The PDK used here is ASAP7 with modified .lib files: the timing, capacitance and power values were changed, while the .lef, .gds and wire RC files are unchanged. All results below are for the modified .lib, and differ from what the original PDK gives.

===== src/rtl/reg_read_port_pkg.sv =====
// Shared types and constants for the register read-back port.
// Holds the FSM state enum, the default widths, the beat count and the drop counter width.
package reg_read_port_pkg;

  typedef enum logic {
    IDLE = 1'b0,
    SEND = 1'b1
  } state_t;

  localparam int DEF_DATA_W = 16;
  localparam int DEF_BYTE_W = 8;
  localparam int BEATS      = DEF_DATA_W / DEF_BYTE_W;
  localparam int DROP_W     = 8;

  // Index width that stays at least one bit for single-entry ranges.
  function automatic int idx_w(input int n);
    return (n > 1) ? $clog2(n) : 1;
  endfunction

endpackage


===== src/rtl/reg_read_port_snap_fifo.sv =====
// Circular snapshot buffer, DEPTH x DATA_W, with occupancy counter.
// Ports: push/wdata in, pop in, rdata = head word, full/empty/count out.
module snap_fifo
  import reg_read_port_pkg::*;
#(
  parameter int DATA_W = DEF_DATA_W,
  parameter int DEPTH  = 2,
  parameter int CW     = $clog2(DEPTH + 1)
) (
  input  logic              clk,
  input  logic              rst,
  input  logic              push,
  input  logic [DATA_W-1:0] wdata,
  input  logic              pop,
  output logic [DATA_W-1:0] rdata,
  output logic              full,
  output logic              empty,
  output logic [CW-1:0]     count
);

  localparam int PW = idx_w(DEPTH);
  localparam logic [PW-1:0] LAST = PW'(DEPTH - 1);

  logic [DATA_W-1:0] mem_q [DEPTH];
  logic [PW-1:0]     wr_q, wr_d;
  logic [PW-1:0]     rd_q, rd_d;
  logic [CW-1:0]     cnt_q, cnt_d;

  always_comb begin
    wr_d  = wr_q;
    rd_d  = rd_q;
    cnt_d = cnt_q + CW'(push) - CW'(pop);
    if (push) wr_d = (wr_q == LAST) ? '0 : wr_q + 1'b1;
    if (pop)  rd_d = (rd_q == LAST) ? '0 : rd_q + 1'b1;
  end

  always_ff @(posedge clk or posedge rst) begin
    if (rst) begin
      wr_q  <= '0;
      rd_q  <= '0;
      cnt_q <= '0;
    end else begin
      wr_q  <= wr_d;
      rd_q  <= rd_d;
      cnt_q <= cnt_d;
    end
  end

  // Storage is never exposed while empty, so it needs no reset.
  always_ff @(posedge clk) begin
    if (push) mem_q[wr_q] <= wdata;
  end

  assign rdata = mem_q[rd_q];
  assign full  = (cnt_q == CW'(DEPTH));
  assign empty = (cnt_q == '0);
  assign count = cnt_q;

endmodule


===== src/rtl/reg_read_port.sv =====
// Snapshots reg_data on request and streams each word out LSB byte first.
// Ports: rd_req/rd_ready request side, out_* beat stream, drop_cnt of refusals.
module reg_read_port
  import reg_read_port_pkg::*;
#(
  parameter int DATA_W = DEF_DATA_W,
  parameter int BYTE_W = DEF_BYTE_W,
  parameter int DEPTH  = 2
) (
  input  logic              clk,
  input  logic              rst,
  input  logic [DATA_W-1:0] reg_data,
  input  logic              rd_req,
  output logic              rd_ready,
  output logic              out_valid,
  input  logic              out_ready,
  output logic [BYTE_W-1:0] out_data,
  output logic              out_last,
  output logic [DROP_W-1:0] drop_cnt
);

  localparam int NB = DATA_W / BYTE_W;
  localparam int BW = idx_w(NB);
  localparam int CW = $clog2(DEPTH + 1);
  localparam logic [BW-1:0] LAST_BEAT = BW'(NB - 1);

  state_t            state_q, state_d;
  logic [BW-1:0]     beat_q, beat_d;
  logic [DROP_W-1:0] drop_q, drop_d;

  logic              push, pop, full, empty;
  logic              beat_done;
  logic [CW-1:0]     count, cnt_nxt;
  logic [DATA_W-1:0] head;

  snap_fifo #(
    .DATA_W (DATA_W),
    .DEPTH  (DEPTH),
    .CW     (CW)
  ) u_fifo (
    .clk   (clk),
    .rst   (rst),
    .push  (push),
    .wdata (reg_data),
    .pop   (pop),
    .rdata (head),
    .full  (full),
    .empty (empty),
    .count (count)
  );

  // Full is judged on the registered occupancy, so a pop cannot free a slot
  // for a request on the same edge.
  assign push      = rd_req && !full;
  assign beat_done = (state_q == SEND) && out_ready;
  assign pop       = beat_done && (beat_q == LAST_BEAT);
  assign cnt_nxt   = count + CW'(push) - CW'(pop);

  always_comb begin
    state_d = state_q;
    beat_d  = beat_q;
    drop_d  = drop_q;
    unique case (state_q)
      IDLE: if (cnt_nxt != '0) state_d = SEND;
      SEND: if (pop && cnt_nxt == '0) state_d = IDLE;
      default: state_d = IDLE;
    endcase
    if (beat_done) beat_d = pop ? '0 : beat_q + 1'b1;
    if (rd_req && full && drop_q != '1) drop_d = drop_q + 1'b1;
  end

  always_ff @(posedge clk or posedge rst) begin
    if (rst) begin
      state_q <= IDLE;
      beat_q  <= '0;
      drop_q  <= '0;
    end else begin
      state_q <= state_d;
      beat_q  <= beat_d;
      drop_q  <= drop_d;
    end
  end

  assign out_valid = (state_q == SEND);
  assign out_data  = out_valid ? head[beat_q*BYTE_W +: BYTE_W] : '0;
  assign out_last  = out_valid && (beat_q == LAST_BEAT);
  assign rd_ready  = !full;
  assign drop_cnt  = drop_q;

  logic unused_empty;
  assign unused_empty = empty;

endmodule


===== config.mk =====
export PLATFORM = asap7
export DESIGN_NAME = reg_read_port
export DESIGN_NICKNAME = d
export VERILOG_FILES = /design/src/rtl/reg_read_port_pkg.sv /design/src/rtl/reg_read_port_snap_fifo.sv /design/src/rtl/reg_read_port.sv
export SDC_FILE = /design/constraint.sdc
export NUM_CORES = 1
export LEC_CHECK = 0
export ABC_AREA = 1
export BUFFER_PORTS_ARGS = -buffer_cell BUFx4_ASAP7_75t_R
export CELL_PAD_IN_SITES_DETAIL_PLACEMENT = 0
export CELL_PAD_IN_SITES_GLOBAL_PLACEMENT = 2
export CORE_ASPECT_RATIO = 2
export CORE_UTILIZATION = 42
export CORNER = TC
export CTS_BUF_LIST = BUFx8_ASAP7_75t_R
export DETAILED_ROUTE_END_ITERATION = 7
export PLACE_DENSITY_LB_ADDON = 0.1
export SYNTH_ARGS = -nofsm -noshare
export SYNTH_HDL_FRONTEND = slang
export SYNTH_SLANG_ARGS = --single-unit
export TC_NLDM_LIB_FILES = /design/modified/asap7sc7p5t_AO_RVT_TT_nldm_211120.lib /design/modified/asap7sc7p5t_INVBUF_RVT_TT_nldm_220122.lib /design/modified/asap7sc7p5t_OA_RVT_TT_nldm_211120.lib /design/modified/asap7sc7p5t_SIMPLE_RVT_TT_nldm_211120.lib /design/modified/asap7sc7p5t_SEQ_RVT_TT_nldm_220123.lib

===== constraint.sdc =====
# times in ps, capacitances in fF
create_clock -name clk -period 350 [get_ports clk]
set_input_delay 17.5 -clock clk [delete_from_list [all_inputs] [get_ports clk]]
set_output_delay 17.5 -clock clk [all_outputs]
set_load 5 [all_outputs]

===== asap7_excerpts/config.mk =====
# Excerpt of asap7/config.mk
# The design's config.mk overrides what is set with ?=.
export DONT_USE_CELLS          = *x1p*_ASAP7* *xp*_ASAP7*
export DONT_USE_CELLS          += SDF* ICG*
export MIN_ROUTING_LAYER       ?= M2
export MIN_CLK_ROUTING_LAYER   ?= M4
export MAX_ROUTING_LAYER       ?= M7

===== asap7_excerpts/tech.lef =====
# Excerpt of asap7/lef/asap7_tech_1x_201209.lef
LAYER M2
  TYPE ROUTING ;
  DIRECTION HORIZONTAL ;
  WIDTH 0.018 ;
  PITCH 0.045 0.036 ;
END M2
LAYER M3
  TYPE ROUTING ;
  DIRECTION VERTICAL ;
  PITCH 0.036 ;
  WIDTH 0.018 ;
END M3
LAYER M4
  TYPE ROUTING ;
  DIRECTION HORIZONTAL ;
  PITCH 0.048 ;
  WIDTH 0.024 ;
END M4
LAYER M5
  TYPE ROUTING ;
  DIRECTION VERTICAL ;
  PITCH 0.048 ;
  WIDTH 0.024 ;
END M5
LAYER M6
  TYPE ROUTING ;
  DIRECTION HORIZONTAL ;
  PITCH 0.064 ;
  WIDTH 0.032 ;
END M6
LAYER M7
  TYPE ROUTING ;
  DIRECTION VERTICAL ;
  PITCH 0.064 ;
  WIDTH 0.032 ;
  TYPE ROUTING ;
  DIRECTION VERTICAL ;
END M7
# Excerpt of asap7/lef/asap7sc7p5t_28_R_1x_220121a.lef
SITE asap7sc7p5t
  CLASS CORE ;
  SIZE 0.054 BY 0.270 ;
END asap7sc7p5t

===== asap7_excerpts/setRC.tcl =====
# Excerpt of asap7/setRC.tcl
# Resistance in kohm and capacitance in fF, per um of wire. Final timing uses extracted values instead.
set_layer_rc -layer M2 -resistance 4.62311E-02 -capacitance 1.84542E-01
set_layer_rc -layer M3 -resistance 3.63251E-02 -capacitance 1.53955E-01
set_layer_rc -layer M4 -resistance 2.03083E-02 -capacitance 1.89434E-01
set_layer_rc -layer M5 -resistance 1.93005E-02 -capacitance 1.71593E-01
set_layer_rc -layer M6 -resistance 1.18619E-02 -capacitance 1.76146E-01
set_layer_rc -layer M7 -resistance 1.25311E-02 -capacitance 1.47030E-01
set_wire_rc -signal -resistance 3.23151E-02 -capacitance 1.73323E-01
set_wire_rc -clock -resistance 5.13971E-02 -capacitance 1.44549E-01

===== asap7_excerpts/modified/cells.lib =====
/* modified .lib (not the original values) */
/* An excerpt, not the whole library; the values are the modified ones that the flow read. It holds,
   for a selection of cell families, the type with the most instances after synthesis (run 1). Some
   cells of the worst setup path after synthesis (run 1) are included. Delay tables are given for
   some arcs of that path, cut to the rows and columns near its slews and loads. Where several
   tables fit an arc's edges, the slowest sets its delay; tables that set no delay on this path are
   left out. Further tables are examples, with their first few index points only. All files have the
   units and conditions of the first. Everything else is left out. */
/* /design/modified/asap7sc7p5t_AO_RVT_TT_nldm_211120.lib (modified) */
library (asap7sc7p5t_AO_RVT_TT_nldm_211120) {
  delay_model : table_lookup;
  capacitive_load_unit (1,ff);
  leakage_power_unit : "1pW";
  time_unit : "1ps";
  voltage_unit : "1V";
  nom_voltage : 0.7;
  lu_table_template (delay_template_7x7_x1) {
    variable_1 : input_net_transition;
    variable_2 : total_output_net_capacitance;
  }
  cell (AO21x1_ASAP7_75t_R) {
    area : 0.08748;
    leakage_power () {
      value : 114.053;
    }
    pin (Y) {
      direction : output;
      function : "(A1 * A2) + (B)";
      timing () {
        related_pin : "A1";
        timing_sense : positive_unate;
        timing_type : combinational;
        cell_rise (delay_template_7x7_x1) {
          index_1 ("5, 10, 20");
          index_2 ("0.72, 1.44, 2.88");
          values ( \
            "15.1456, 18.1183, 23.5201", \
            "16.152, 19.1233, 24.52", \
            "18.0006, 20.975, 26.3828" \
          );
        }
      }
    }
    pin (A1) {
      direction : input;
      capacitance : 0.633868;
    }
    pin (A2) {
      direction : input;
      capacitance : 0.649823;
    }
    pin (B) {
      direction : input;
      capacitance : 0.65064;
    }
  }
}
/* /design/modified/asap7sc7p5t_INVBUF_RVT_TT_nldm_220122.lib (modified) */
library (asap7sc7p5t_INVBUF_RVT_TT_nldm_211120) {
  lu_table_template (delay_template_7x7_x1) {
    variable_1 : input_net_transition;
    variable_2 : total_output_net_capacitance;
  }
  cell (BUFx12f_ASAP7_75t_R) {
    area : 0.26244;
    pin (Y) {
      direction : output;
      function : "A";
      timing () {
        related_pin : "A";
        timing_sense : positive_unate;
        timing_type : combinational;
        cell_fall (delay_template_7x7_x1) {
          index_1 ("5, 10, 20");
          index_2 ("11.52, 23.04");
          values ( \
            "11.3543, 13.7562", \
            "12.4979, 14.9116", \
            "14.6282, 17.0253" \
          );
        }
      }
    }
    pin (A) {
      direction : input;
      capacitance : 3.16289;
    }
  }
  cell (BUFx2_ASAP7_75t_R) {
    area : 0.0729;
    leakage_power () {
      value : 226.467;
    }
    pin (Y) {
      direction : output;
      function : "A";
    }
    pin (A) {
      direction : input;
      capacitance : 0.721277;
    }
  }
  cell (INVx1_ASAP7_75t_R) {
    area : 0.04374;
    leakage_power () {
      value : 59.3442;
    }
    pin (Y) {
      direction : output;
      function : "!A";
    }
    pin (A) {
      direction : input;
      capacitance : 0.824504;
    }
  }
  cell (INVx3_ASAP7_75t_R) {
    area : 0.0729;
    pin (Y) {
      direction : output;
      function : "!A";
      timing () {
        related_pin : "A";
        timing_sense : negative_unate;
        timing_type : combinational;
        cell_fall (delay_template_7x7_x1) {
          index_1 ("5, 10, 20");
          index_2 ("1.44, 2.88");
          values ( \
            "2.8139, 3.69901", \
            "3.60115, 4.67355", \
            "4.6962, 6.15317" \
          );
        }
      }
    }
    pin (A) {
      direction : input;
      capacitance : 2.34992;
    }
  }
}
/* /design/modified/asap7sc7p5t_OA_RVT_TT_nldm_211120.lib (modified) */
library (asap7sc7p5t_OA_RVT_TT_nldm_211120) {
  lu_table_template (delay_template_7x7_x1) {
    variable_1 : input_net_transition;
    variable_2 : total_output_net_capacitance;
  }
  power_lut_template (power_template_7x7_x1) {
    variable_1 : input_transition_time;
    variable_2 : total_output_net_capacitance;
  }
  cell (OA21x2_ASAP7_75t_R) {
    area : 0.10206;
    leakage_power () {
      value : 224.056;
    }
    pin (Y) {
      direction : output;
      function : "(A1 * B) + (A2 * B)";
      timing () {
        related_pin : "B";
        timing_sense : positive_unate;
        timing_type : combinational;
        when : "(A1 * !A2)";
        cell_rise (delay_template_7x7_x1) {
          index_1 ("10, 20");
          index_2 ("1.44, 2.88");
          values ( \
            "17.2077, 19.9647", \
            "18.9243, 21.6769" \
          );
        }
      }
      internal_power () {
        related_pin : "B";
        when : "(!A1 * A2)";
        rise_power (power_template_7x7_x1) {
          index_1 ("5, 10");
          index_2 ("1.44, 2.88");
          values ( \
            "0.152752, 0.160134", \
            "0.149496, 0.156655" \
          );
        }
      }
    }
    pin (A1) {
      direction : input;
      capacitance : 0.721089;
    }
    pin (A2) {
      direction : input;
      capacitance : 0.760358;
    }
    pin (B) {
      direction : input;
      capacitance : 0.74445;
    }
  }
}
/* /design/modified/asap7sc7p5t_SIMPLE_RVT_TT_nldm_211120.lib (modified) */
library (asap7sc7p5t_SIMPLE_RVT_TT_nldm_211120) {
  lu_table_template (delay_template_7x7_x1) {
    variable_1 : input_net_transition;
    variable_2 : total_output_net_capacitance;
  }
  power_lut_template (power_template_7x7_x1) {
    variable_1 : input_transition_time;
    variable_2 : total_output_net_capacitance;
  }
  cell (AND2x4_ASAP7_75t_R) {
    area : 0.1458;
    pin (Y) {
      direction : output;
      function : "(A * B)";
      timing () {
        related_pin : "B";
        timing_sense : positive_unate;
        timing_type : combinational;
        cell_rise (delay_template_7x7_x1) {
          index_1 ("20, 40, 80");
          index_2 ("5.76, 11.52");
          values ( \
            "15.3605, 18.9403", \
            "18.2019, 21.8391", \
            "21.9289, 25.5178" \
          );
        }
      }
    }
    pin (A) {
      direction : input;
      capacitance : 1.27853;
    }
    pin (B) {
      direction : input;
      capacitance : 1.23302;
    }
  }
  cell (AND3x1_ASAP7_75t_R) {
    area : 0.08748;
    leakage_power () {
      value : 97.7372;
    }
    pin (Y) {
      direction : output;
      function : "(A * B * C)";
    }
    pin (A) {
      direction : input;
      capacitance : 0.737194;
    }
    pin (B) {
      direction : input;
      capacitance : 0.691269;
    }
    pin (C) {
      direction : input;
      capacitance : 0.690362;
    }
  }
  cell (NAND2x1_ASAP7_75t_R) {
    area : 0.08748;
    leakage_power () {
      value : 95.7973;
    }
    pin (Y) {
      direction : output;
      function : "(!A) + (!B)";
      internal_power () {
        related_pin : "B";
        rise_power (power_template_7x7_x1) {
          index_1 ("5, 10, 20");
          index_2 ("0.72, 1.44");
          values ( \
            "0.157055, 0.163302", \
            "0.150876, 0.155771", \
            "0.144764, 0.148488" \
          );
        }
      }
    }
    pin (A) {
      direction : input;
      capacitance : 1.24763;
    }
    pin (B) {
      direction : input;
      capacitance : 1.24782;
    }
  }
  cell (NAND2x2_ASAP7_75t_R) {
    area : 0.1458;
    pin (Y) {
      direction : output;
      function : "(!A) + (!B)";
      timing () {
        related_pin : "A";
        timing_sense : negative_unate;
        timing_type : combinational;
        cell_rise (delay_template_7x7_x1) {
          index_1 ("10, 20, 40");
          index_2 ("2.88, 5.76, 11.52");
          values ( \
            "10.3474, 14.4141, 22.3379", \
            "12.8961, 16.9298, 24.8728", \
            "17.4455, 22.1394, 30.166" \
          );
        }
      }
    }
    pin (A) {
      direction : input;
      capacitance : 2.42178;
    }
    pin (B) {
      direction : input;
      capacitance : 2.5698;
    }
  }
  cell (NOR2x1_ASAP7_75t_R) {
    area : 0.08748;
    leakage_power () {
      value : 114.067;
    }
    pin (Y) {
      direction : output;
      function : "(!A * !B)";
      timing () {
        related_pin : "A";
        timing_sense : negative_unate;
        timing_type : combinational;
        cell_rise (delay_template_7x7_x1) {
          index_1 ("5, 10");
          index_2 ("0.72, 1.44, 2.88");
          values ( \
            "7.02708, 9.15136, 13.3362", \
            "8.16553, 10.3066, 14.5132" \
          );
        }
      }
    }
    pin (A) {
      direction : input;
      capacitance : 1.15156;
    }
    pin (B) {
      direction : input;
      capacitance : 1.16976;
    }
  }
  cell (OR2x2_ASAP7_75t_R) {
    area : 0.08748;
    leakage_power () {
      value : 148.684;
    }
    pin (Y) {
      direction : output;
      function : "(A) + (B)";
      timing () {
        related_pin : "B";
        timing_sense : positive_unate;
        timing_type : combinational;
        cell_fall (delay_template_7x7_x1) {
          index_1 ("5, 10");
          index_2 ("1.44, 2.88, 5.76");
          values ( \
            "16.3729, 18.8497, 22.9331", \
            "17.3511, 19.8162, 23.9162" \
          );
        }
      }
    }
    pin (A) {
      direction : input;
      capacitance : 0.623262;
    }
    pin (B) {
      direction : input;
      capacitance : 0.64054;
    }
  }
  cell (TIEHIx1_ASAP7_75t_R) {
    area : 0.04374;
    leakage_power () {
      value : 1.80628;
    }
    pin (H) {
      direction : output;
      function : "1";
    }
  }
  cell (XOR2x2_ASAP7_75t_R) {
    area : 0.16038;
    leakage_power () {
      value : 229.723;
    }
    pin (Y) {
      direction : output;
      function : "(A * !B) + (!A * B)";
      timing () {
        related_pin : "A";
        timing_sense : positive_unate;
        timing_type : combinational;
        when : "!B";
        cell_rise (delay_template_7x7_x1) {
          index_1 ("5, 10, 20");
          index_2 ("1.44, 2.88");
          values ( \
            "19.7097, 23.0524", \
            "20.7419, 24.0823", \
            "22.6557, 25.9805" \
          );
        }
      }
    }
    pin (A) {
      direction : input;
      capacitance : 1.28917;
    }
    pin (B) {
      direction : input;
      capacitance : 1.36084;
    }
  }
}
/* /design/modified/asap7sc7p5t_SEQ_RVT_TT_nldm_220123.lib (modified) */
library (asap7sc7p5t_SEQ_RVT_TT_nldm_220123) {
  lu_table_template (delay_template_7x7) {
    variable_1 : input_net_transition;
    variable_2 : total_output_net_capacitance;
  }
  power_lut_template (passive_power_template_7x1) {
    variable_1 : input_transition_time;
  }
  cell (DFFASRHQNx1_ASAP7_75t_R) {
    area : 0.37908;
    pin (QN) {
      direction : output;
      function : "IQN";
      timing () {
        related_pin : "CLK";
        timing_sense : non_unate;
        timing_type : rising_edge;
        cell_fall (delay_template_7x7) {
          index_1 ("5, 10");
          index_2 ("5.76, 11.52, 23.04");
          values ( \
            "52.4194, 66.469, 91.6741", \
            "53.5434, 67.5961, 92.7986" \
          );
        }
      }
    }
    pin (CLK) {
      direction : input;
      capacitance : 0.587882;
    }
    pin (D) {
      direction : input;
      capacitance : 0.713332;
    }
    pin (RESETN) {
      direction : input;
      capacitance : 0.939533;
    }
    pin (SETN) {
      direction : input;
      capacitance : 1.3709;
    }
    ff (IQN,IQNN) {
      clear : "!SETN";
      clocked_on : "CLK";
      next_state : "!D";
      preset : "!RESETN";
    }
  }
  cell (DFFHQNx1_ASAP7_75t_R) {
    area : 0.2916;
    leakage_power () {
      value : 232.034;
    }
    pin (QN) {
      direction : output;
      function : "IQN";
    }
    pin (CLK) {
      direction : input;
      capacitance : 0.602915;
      internal_power () {
        when : "(!D * !QN)";
        fall_power (passive_power_template_7x1) {
          index_1 ("5, 10");
          values ( \
            "0.424639, 0.4221" \
          );
        }
      }
    }
    pin (D) {
      direction : input;
      capacitance : 0.709704;
    }
    ff (IQN,IQNN) {
      clocked_on : "CLK";
      next_state : "!D";
    }
  }
}

# results with the modified .lib
## The excerpt's cells in the synthesized netlist (run 1)

Cells by type:

| cell type | number | area (um2) |
|---|---|---|
| NAND2x1 | 47 | 4.112 |
| DFFHQNx1 | 32 | 9.331 |
| AO21x1 | 30 | 2.624 |
| OA21x2 | 26 | 2.654 |
| INVx1 | 20 | 0.875 |
| AND3x1 | 16 | 1.400 |
| DFFASRHQNx1 | 14 | 5.307 |
| BUFx2 | 7 | 0.510 |
| NOR2x1 | 6 | 0.525 |
| XOR2x2 | 5 | 0.802 |
| BUFx12f | 2 | 0.525 |
| INVx3 | 2 | 0.146 |
| AND2x4 | 1 | 0.146 |
| NAND2x2 | 1 | 0.146 |
| OR2x2 | 1 | 0.087 |
| TIEHIx1 | 1 | 0.044 |
| other types (13) | 41 | 4.811 |
| total | 252 | 34.044 |

## Slew, load and delay along the worst setup path after synthesis (run 1)

OpenSTA, ideal clock, no wires.

| start of the path | value |
|---|---|
| path type | register -> register |
| clock arrival at the launching flip-flop | 0.0 ps |

Arc by arc:

| cell type | pins | edges | input slew (ps) | output load (fF) | arc delay (ps) | arrival at the output (ps) |
|---|---|---|---|---|---|---|
| DFFASRHQNx1 | CLK->QN | rise->fall | 0.0 | 5.80 | 51.4 | 51.4 |
| NAND2x2 | A->Y | fall->rise | 36.8 | 6.23 | 22.0 | 73.4 |
| AND2x4 | B->Y | rise->rise | 26.7 | 5.94 | 16.4 | 89.8 |
| INVx3 | A->Y | rise->fall | 10.5 | 2.26 | 4.3 | 94.1 |
| OR2x2 | B->Y | fall->fall | 4.4 | 1.62 | 16.6 | 110.6 |
| BUFx6f | A->Y | fall->fall | 8.5 | 9.67 | 13.4 | 124.0 |
| BUFx12f | A->Y | fall->fall | 9.5 | 12.48 | 12.6 | 136.6 |
| NAND2x1 | B->Y | fall->rise | 7.8 | 0.74 | 6.6 | 143.2 |
| OA21x2 | B->Y | rise->rise | 11.1 | 0.71 | 16.0 | 159.2 |

| at the end point | value |
|---|---|
| arrival | 159.2 ps |
| required time | 340.6 ps |
| setup slack | 181.4 ps |

# results with the modified .lib
==> flow_metrics.env, run 1 <==
export IMPL_drtIter0Drc=30
export IMPL_htreeDepth=2
export IMPL_nNetsFinal=316
export IMPL_area_growth_pct=19.2
export IMPL_grt_pass1_vias=2191
export IMPL_drc=0
export IMPL_final_common_cell="NAND2x1"
export IMPL_arrival_ps=236
export IMPL_grt_pass1_wl_um=1060
export IMPL_clk_pin_slew_ps=12
export IMPL_cts_hold_buffers=0
export IMPL_stdcell_area_sq_um=40.6
export IMPL_worstHoldPathType="in2reg"
export IMPL_clk_latency_ps=31
export IMPL_io_pins=39
export IMPL_p_leak_uw=0.0364
export IMPL_startpoint_type="register"
export IMPL_grt_usage_pct=7.11
export IMPL_cts_tree="built"
export IMPL_ys_ff_latch=46
export IMPL_cts_sinks=46
export IMPL_finalHoldViolCount=0
export IMPL_die_height_um=14.7
export IMPL_asyncSetResetFlopFracSynth_pct=30.4
export IMPL_drive_above_1_share_pct=32.7
export IMPL_netlist_instances=252
export IMPL_yosysTopAreaCell="DFFHQNx1"
export IMPL_post_cts_resize_count=0
export IMPL_rsz0062_at_grt="no"
export IMPL_cts_setup_buffers=0
export IMPL_yosysTopAreaCellShare_pct=27.4
export IMPL_clockRootBuffer="BUFx8"
export IMPL_setup_tns_final_ps=0
export IMPL_syn_area_sq_um=34.0
export IMPL_via_per_inst=5.68
export IMPL_port_buffers=38
export IMPL_cts_made_buffers=5
export IMPL_place_area_sq_um=39.6
export IMPL_dr_pass1_iters=4
export IMPL_synth_warnings=1
export IMPL_grt_overflow=0
export IMPL_hold_depth=2
export IMPL_tightest_slew_ps=167
export IMPL_antenna_left=0
export IMPL_die_area_sq_um=123
export IMPL_mostFrequentLayoutCells="47 x NAND2x1, 38 x BUFx4, 32 x DFFHQNx1, 30 x AO21x1, 26 x OA21x2"
export IMPL_status="finished clean"
export IMPL_setup_viol=0
export IMPL_cap_violations=0
export IMPL_power_density_nw_per_um2=22100
export IMPL_synth_avg_cell_area_sq_um=0.135
export IMPL_std_cell_rows=46
export IMPL_fin_crit_sh_pct=72.5
export IMPL_synth_area_leaders="DFFHQNx1 27%, DFFASRHQNx1 16%, NAND2x1 12%, OA21x2 7.8%, AO21x1 7.7%"
export IMPL_crit_type="reg2out"
export IMPL_seqPwrFrac_pct=32.2
export IMPL_multi_input_area_sq_um=16.6
export IMPL_filler_cell_count=436
export IMPL_p_comb_share_pct=57.1
export IMPL_grt_max_degree=33
export IMPL_switching_power_uw=450
export IMPL_layout_setup_ws_ps=96.4
export IMPL_post_route_util_pct=51.7
export IMPL_synth_flop_cell="DFFHQNx1"
export IMPL_die_width_um=8.37
export IMPL_critPathMaxFanout=24
export IMPL_p_int_uw=448
export IMPL_fmax_mhz=3940
export IMPL_vdd_drop_max_mv=3.77
export IMPL_drt_wl_total_um=653
export IMPL_regArea_sq_um=14.6
export IMPL_seq_area_frac_synth_pct=43.0
export IMPL_cts_buffer_depth=2
export IMPL_antenna_cells=0
export IMPL_pre_cts_slack_ps=131
export IMPL_design_core_area_sq_um=78.5
export IMPL_initial_core_util_pct=43.4
export IMPL_skew_ps=1.95
export IMPL_finalCriticalPeriod_ps=254
export IMPL_clock_power_share_pct=10.7
export IMPL_avgRoutedWirePerCell_um=1.68
export IMPL_vias=2209
export IMPL_final_max_slew_viol_count=0
export IMPL_cp_required_ps=333
export IMPL_hpwlAfterDp_um=499
export IMPL_reg2regPathDepth=6
export IMPL_maxSlewHeadroom_pct=47.8
export IMPL_worstSetupEndpointType="output port"
export IMPL_yosysUniqueCellTypes=29
export IMPL_gp_congestion=0.537
export IMPL_swShare_pct=50.1
==> path summary, 6_finish.rpt <==
path,startpoint,endpoint,slack (ps)
worst max-delay path,u_fifo.rd_q,out_data[7],96
worst min-delay path,reg_data[10],u_fifo.mem_q[1][10],9
worst max register to register,u_fifo.count[0],u_fifo.mem_q[1][14],136
worst min register to register,u_fifo.mem_q[0][13],u_fifo.mem_q[0][13],44
max in group asynchronous,rst,u_fifo.wr_q,320
min in group asynchronous,rst,u_fifo.count[0],12
==> through the flow <==
| step | total power, uW | instances | hold slack (ps) |
|---|---|---|---|
| global placement | 806 | 381 | 41.7 |
| global route | 936 | 389 | 7.49 |
| floorplan | 729 | 265 | 25.7 |
| finish | 898 | 389 | 8.70 |
| CTS | 906 | 389 | 8.75 |
| detailed placement | 807 | 381 | 41.8 |
==> per-layer routing <==
metal | vias up | GRT usage (%) | wire (um)
M7 | - | 0 | 0
M5 | 0 | 2.80 | 24
M6 | 0 | 0 | 0
M2 | 1203 | 13.4 | 226
M1 | 900 | - | -
M4 | 19 | 2.41 | 43
M3 | 87 | 15.8 | 358
==> power groups by stage <==
stage	clock network (uW)	registers [uW]	logic [uW]
finish	96.3	289	513
detailed placement	0	292	515
CTS	98.3	290	517
global placement	0	292	514
floorplan	0	263	466
global route	103	294	539
==> cell usage after synthesis (all sizes together), types with 4 or more instances <==
cell type	instances
NAND2	48
DFFHQN	32
AO21	30
OA21	26
INV	24
AND3	17
BUF	14
DFFASRHQN	14
OAI21	9
NOR2	8
OA211	8
AOI21	7
XOR2	5
AND2	4
==> cell type report <==
type,instances,area share (%)
Clock buffer,5,2.16
Multi-Input combinational cell,167,41.0
Tap cell,92,6.61
Timing Repair Buffer,38,9.55
Sequential cell,46,36.1
Tie cell,14,1.51
Inverter,24,2.80
Clock inverter,3,0.323
==> critical path, cell delays in order, from the launching register on <==
cell         delay [ps]
DFFASRHQNx1          60
INVx1                62
NAND2x1              12
OA211x2              28
AO21x1               21
BUFx4                19
==> flip-flops by register name (all words and copies together) (netlist names) <==
register and cells:
beat_q 1, drop_cnt 8, out_valid 1, u_fifo.count 2, u_fifo.mem_q 32, u_fifo.rd_q 1
u_fifo.wr_q 1
==> cell families after synthesis <==
kind of cell | after synthesis | share of synthesized area (%)
AOI/OAI and AO/OA | 81 | 24.4
and+or+nand+nor | 80 | 21.6
DFF | 46 | 43.0
buffers and inverters | 38 | 8.01
xor gates and xnor gates | 6 | 2.83
other | 1 | 0.128
No activity file was read; power rests on OpenSTA's default activity.
==> inputs of run 2 (changes only) <==
- CORE_UTILIZATION: 42 -> 35
- clock period: 350 -> 200 ps (I/O delays scaled with it)
# results with the modified .lib
==> run 2 against run 1 <==
Net effect:
- critical path type unchanged
- non-clock buffer count rose by 13
- sequential share of layout area fell by 1.3 points
- core utilization fell by 7.4 points
- sequential cell count stayed put
- critical path depth unchanged
- worst setup slack got worse by 89 ps
- worst hold slack got worse by 8.2 ps
- sequential power rose by 61%
- clock power increased by 85%
- die area grew 16%
- clock-buffer cell count is the same
- clock skew up 0.45 ps
==> flow_metrics.env, run 2 (synthesis results as in run 1) <==
export IMPL_cp_required_ps=190
export IMPL_initial_core_util_pct=35.8
export IMPL_maxSlewHeadroom_pct=72.8
export IMPL_timing_rr_start="u_fifo.count[0]"
export IMPL_avgRoutedWirePerCell_um=1.69
export IMPL_clk_pin_slew_ps=14
export IMPL_r2r_end="u_fifo.mem_q[1][15]"
export IMPL_drive_above_1_share_pct=35.8
export IMPL_antenna_cells=0
export IMPL_nNetsFinal=329
export IMPL_fmax_mhz=5200
export IMPL_critPathMostFrequentCell="BUFx3"
export IMPL_setup_viol=0
export IMPL_timing_critical_path_buf_inv=3
export IMPL_finalCriticalPeriod_ps=192
export IMPL_crit_type="reg2out"
export IMPL_hold_depth=2
export IMPL_cts_sinks=46
export IMPL_design_core_area_sq_um=95.2
export IMPL_post_cts_resize_count=0
export IMPL_grt_pass1_wl_um=1090
export IMPL_vdd_drop_max_mv=6.52
export IMPL_drtIter0Drc=27
export IMPL_worstSetupEndpointType="output port"
export IMPL_rsz0062_at_grt="no"
export IMPL_largest_register="u_fifo.mem_q"
export IMPL_htreeDepth=2
export IMPL_hold_path_startpoint="reg_data[2]"
export IMPL_tightest_slew_ps=87.0
export IMPL_reg2reg_setup_slack_ps=19
export IMPL_critPathMaxStageDelay_ps=51
export IMPL_mostFrequentLayoutCells="47 x NAND2x1, 38 x BUFx4, 32 x DFFHQNx1, 30 x AO21x1, 26 x OA21x2"
export IMPL_drc=0
export IMPL_path_depth=5
export IMPL_clk_latency_ps=31
export IMPL_grt_usage_pct=6.40
export IMPL_grt_pass1_vias=2167
export IMPL_clockRootBuffer="BUFx8"
export IMPL_fin_crit_sh_pct=96.1
export IMPL_clock_power_share_pct=11.0
export IMPL_p_int_uw=810
export IMPL_critPathMaxFanout=5
export IMPL_stdcell_area_sq_um=42.2
export IMPL_arrival_ps=182
export IMPL_place_area_sq_um=40.7
export IMPL_power_density_nw_per_um2=38400
export IMPL_vias=2240
export IMPL_final_common_cell="NAND2x1"
export IMPL_cap_violations=0
export IMPL_grt_max_degree=33
export IMPL_finalHoldViolCount=0
export IMPL_grt_overflow=0
export IMPL_startpoint_type="register"
export IMPL_worstHoldPathType="in2reg"
export IMPL_cpMaxStageDelayCell="DFFASRHQNx1"
export IMPL_drt_wl_total_um=698
export IMPL_p_leak_uw=0.0394
export IMPL_die_height_um=15.9
export IMPL_min_to="u_fifo.mem_q[0][2]"
export IMPL_die_width_um=8.97
export IMPL_via_per_inst=5.44
export IMPL_cts_buffer_depth=2
export IMPL_io_pins=39
export IMPL_dr_pass1_iters=4
export IMPL_seqPwrFrac_pct=28.8
export IMPL_area_growth_pct=23.9
export IMPL_port_buffers=38
export IMPL_p_comb_share_pct=60.2
export IMPL_antenna_left=0
export IMPL_reg2regPathDepth=7
export IMPL_hpwlAfterDp_um=546
export IMPL_die_area_sq_um=143
export IMPL_swShare_pct=50.0
export IMPL_path_delay_family="buffers and inverters"
export IMPL_status="finished clean"
export IMPL_std_cell_rows=51
export IMPL_skew_ps=2.40
export IMPL_largest_register_ffs=32
export IMPL_cts_tree="built"
export IMPL_setup_tns_final_ps=0
export IMPL_final_max_slew_viol_count=0
export IMPL_gp_congestion=0.528
export IMPL_cts_made_buffers=5
export IMPL_path_cells="BUFx3, BUFx3, OA211x2, AO21x1, BUFx4"
export IMPL_switching_power_uw=810
[run 2: repair_timing]
item	4_1_cts	5_1_grt
hold buffers	0	5
endpoints found under the setup margin	7	0
hold endpoints to repair	0	6
setup buffers	1	0
[run 2: worst max-delay path by stage]
| stage | slack (ps) | startpoint | endpoint |
|---|---|---|---|
| 6_report | 8 | beat_q | out_data[6] |
| 3_3_place_gp | 17 | beat_q | u_fifo.count[1] |
| 3_5_place_dp | 20 | beat_q | u_fifo.count[1] |
| 4_1_cts | 6 | beat_q | out_data[6] |
| 5_1_grt | 1 | beat_q | out_data[6] |
| 2_1_floorplan | 31 | u_fifo.count[0] | u_fifo.mem_q[1][0] |
[run 2: power groups by stage]
stage                     combinational, uW  clock (uW)  sequential, uW
after floorplan                         815           0             459
after global placement                  974           0             479
after detailed placement                976           0             477
after CTS                               989         184             468
after global routing                   1030         192             474
final                                   976         178             466
[run 2: metrics by stage]
stage               setup slack [ps]  total power (uW)  cells  util, %  hold slack (ps)
floorplan                       31.4              1270    265        -             18.2
global placement                16.9              1450    398     42.7             34.2
detailed placement              20.2              1450    398     42.7             34.3
CTS                             5.66              1640    407     43.9            0.470
global route                    1.16              1690    412     44.3            0.179
finish                          7.82              1620    412     44.3            0.483
[run 2: worst register-to-register path, stage by stage (launching register included)]
cell and delay [ps]:
DFFASRHQNx1 55, NAND2x2 16, AND2x4 20, INVx3 8, OR2x2 18, BUFx6f 18
NAND2x1 23, OA21x2 17
[run 2: final cells by class]
cell class / instances / area (sq um)
clock inverter: 3 / 0.175
multi-input combinational: 167 / 16.6
inverter: 24 / 1.14
tie: 14 / 0.612
sequential: 46 / 14.6
clock buffer: 5 / 0.875
tap: 102 / 2.97
fill: 509 / 53.0
timing repair buffer: 51 / 5.12
[run 2: routing by layer]
| layer | GRT usage (%) | wire (um) | vias up |
|---|---|---|---|
| M7 | 0 | 0 | - |
| M6 | 0 | 0 | 0 |
| M5 | 2.20 | 24 | 0 |
| M4 | 1.86 | 35 | 22 |
| M3 | 15.8 | 413 | 73 |
| M2 | 10.7 | 224 | 1219 |
| M1 | - | - | 926 |
==> inputs of run 3 (changes only) <==
- BUFFER_PORTS_ARGS: -buffer_cell BUFx4_ASAP7_75t_R -> default
- CORE_UTILIZATION: 35 -> 38
- DONT_BUFFER_PORTS: default -> 1
# results with the modified .lib
==> run 3 against run 2 <==
Net effect:
- the run now ends with negative hold slack unresolved
- highest routed layer unchanged
- first-iteration DRC count increased by 22%
- critical path depth down 1
- core utilization rose by 2.9 points
- largest cell class unchanged
==> flow_metrics.env, run 3 (synthesis results as in run 1) <==
export IMPL_status="finished with violations"
export IMPL_violations="negative hold slack"
export IMPL_grt_usage_pct=6.97
export IMPL_setup_tns_final_ps=0
export IMPL_tightest_slew_ps=88.3
export IMPL_critPathMaxFanout=10
export IMPL_rsz0062_at_grt="no"
export IMPL_startpoint_type="register"
export IMPL_final_max_slew_viol_count=0
export IMPL_finalCriticalPeriod_ps=192
export IMPL_timing_rr_start="u_fifo.count[0]"
export IMPL_gp_congestion=0.525
export IMPL_vdd_drop_max_mv=7.01
export IMPL_cts_sinks=46
export IMPL_fin_crit_sh_pct=96.2
export IMPL_avgRoutedWirePerCell_um=1.71
export IMPL_cts_buffer_depth=2
export IMPL_fmax_mhz=5200
export IMPL_holdWs_ps=-0.464
export IMPL_cp_required_ps=190
export IMPL_pre_cts_slack_ps=21.2
export IMPL_design_core_area_sq_um=87.9
export IMPL_area_growth_pct=21.9
export IMPL_cap_violations=0
export IMPL_drtIter0Drc=33
export IMPL_worstHoldPathType="in2async"
export IMPL_antenna_left=0
export IMPL_grt_pass1_vias=2297
export IMPL_crit_path_start="u_fifo.rd_q"
export IMPL_clk_pin_slew_ps=14
export IMPL_p_comb_share_pct=59.8
export IMPL_swShare_pct=51.0
export IMPL_skew_ps=2.30
export IMPL_p_int_uw=783
export IMPL_largest_register_ffs=32
export IMPL_timing_critical_path_buf_inv=2
export IMPL_largest_register="u_fifo.mem_q"
export IMPL_cpMaxStageDelayCell="DFFASRHQNx1"
export IMPL_reg2regPathDepth=8
export IMPL_crit_type="reg2out"
export IMPL_path_depth=4
export IMPL_setup_viol=0
export IMPL_switching_power_uw=815
export IMPL_clock_power_share_pct=11.2
export IMPL_maxSlewHeadroom_pct=72.4
export IMPL_via_per_inst=5.47
export IMPL_r2r_end="u_fifo.mem_q[1][0]"
export IMPL_vias=2277
export IMPL_worstSetupEndpointType="output port"
export IMPL_std_cell_rows=49
export IMPL_final_common_cell="NAND2x1"
export IMPL_p_leak_uw=0.0366
export IMPL_die_height_um=15.4
export IMPL_finalHoldViolCount=1
export IMPL_grt_max_degree=33
export IMPL_seqPwrFrac_pct=28.9
export IMPL_power_density_nw_per_um2=38500
export IMPL_hpwlAfterDp_um=537
export IMPL_layout_setup_ws_ps=7.52
export IMPL_nNetsFinal=337
export IMPL_reg2reg_setup_slack_ps=9
export IMPL_clockRootBuffer="BUFx8"
export IMPL_endpoint="out_data[7]"
export IMPL_dr_pass1_iters=2
export IMPL_clk_latency_ps=31
export IMPL_path_delay_family="compound AO/OA/AOI/OAI gates"
export IMPL_path_cells="INVx1, BUFx3, OA211x2, AO21x1"
export IMPL_critPathMaxStageDelay_ps=42
export IMPL_drc=0
export IMPL_drt_wl_total_um=711
export IMPL_post_route_util_pct=47.2
export IMPL_grt_overflow=0
export IMPL_cts_tree="built"
export IMPL_die_width_um=8.69
export IMPL_initial_core_util_pct=38.7
export IMPL_arrival_ps=182
export IMPL_port_buffers=0
export IMPL_grt_pass1_wl_um=1130
export IMPL_die_area_sq_um=134
export IMPL_io_pins=39
export IMPL_drive_above_1_share_pct=37.4
export IMPL_cts_made_buffers=5
export IMPL_mostFrequentLayoutCells="47 x NAND2x1, 44 x BUFx2, 32 x DFFHQNx1, 30 x AO21x1, 26 x OA21x2"
export IMPL_htreeDepth=2
export IMPL_antenna_cells=0
==> run 3: layout make-up <==
type	count	area, sq um
Fill cell	495	46.4
Multi-Input combinational cell	167	16.6
Sequential cell	46	14.6
Timing Repair Buffer	59	4.58
Tap cell	98	2.86
Inverter	24	1.14
Clock buffer	5	0.875
Tie cell	14	0.612
Clock inverter	3	0.175
==> run 3: worst min path at each step <==
stage	from	slack [ps]	end	cells past startpoint
final	rst	-0.5	u_fifo.rd_q	2
after global routing	rst	2	u_fifo.rd_q	2
after CTS	rst	1	u_fifo.rd_q	2
after detailed placement	reg_data[12]	19	u_fifo.mem_q[0][12]	1
after global placement	reg_data[3]	19	u_fifo.mem_q[0][3]	1
after floorplan	rst	18	beat_q	1
==> run 3: repair_timing <==
| action | 4_1_cts | 5_1_grt |
|---|---|---|
| resized for setup | 0 | 0 |
| endpoints found under the setup margin | 5 | 0 |
| hold buffers | 44 | 0 |
| endpoints found under the hold margin | 48 | 0 |
| setup buffers | 3 | 0 |
==> run 3: stage by stage <==
step	total power, uW	area (sq um)	cells	hold WS (ps)
after global routing	1660	41.5	416	2.17
final	1600	41.5	416	-0.464
after global placement	1350	37.0	361	19.3
after detailed placement	1350	37.0	361	19.4
after CTS	1610	41.5	416	1.19
after floorplan	1270	34.6	265	18.2
==> run 3: power by group through the flow <==
stage	Combinational [uW]	Clock (uW)	Sequential, uW
finish	956	180	462
global route	1000	189	471
CTS	964	184	464
detailed placement	876	0	479
global placement	872	0	480
floorplan	815	0	459
==> run 3: routing by layer <==
metal  routed length, um  track usage [%]  vias to the layer above
M1                     -                -                      942
M2                   229             11.5                     1241
M3                   424             17.4                       69
M4                    34             1.92                       25
M5                    23             2.42                        0
M6                     0                0                        0
M7                     0                0                        -
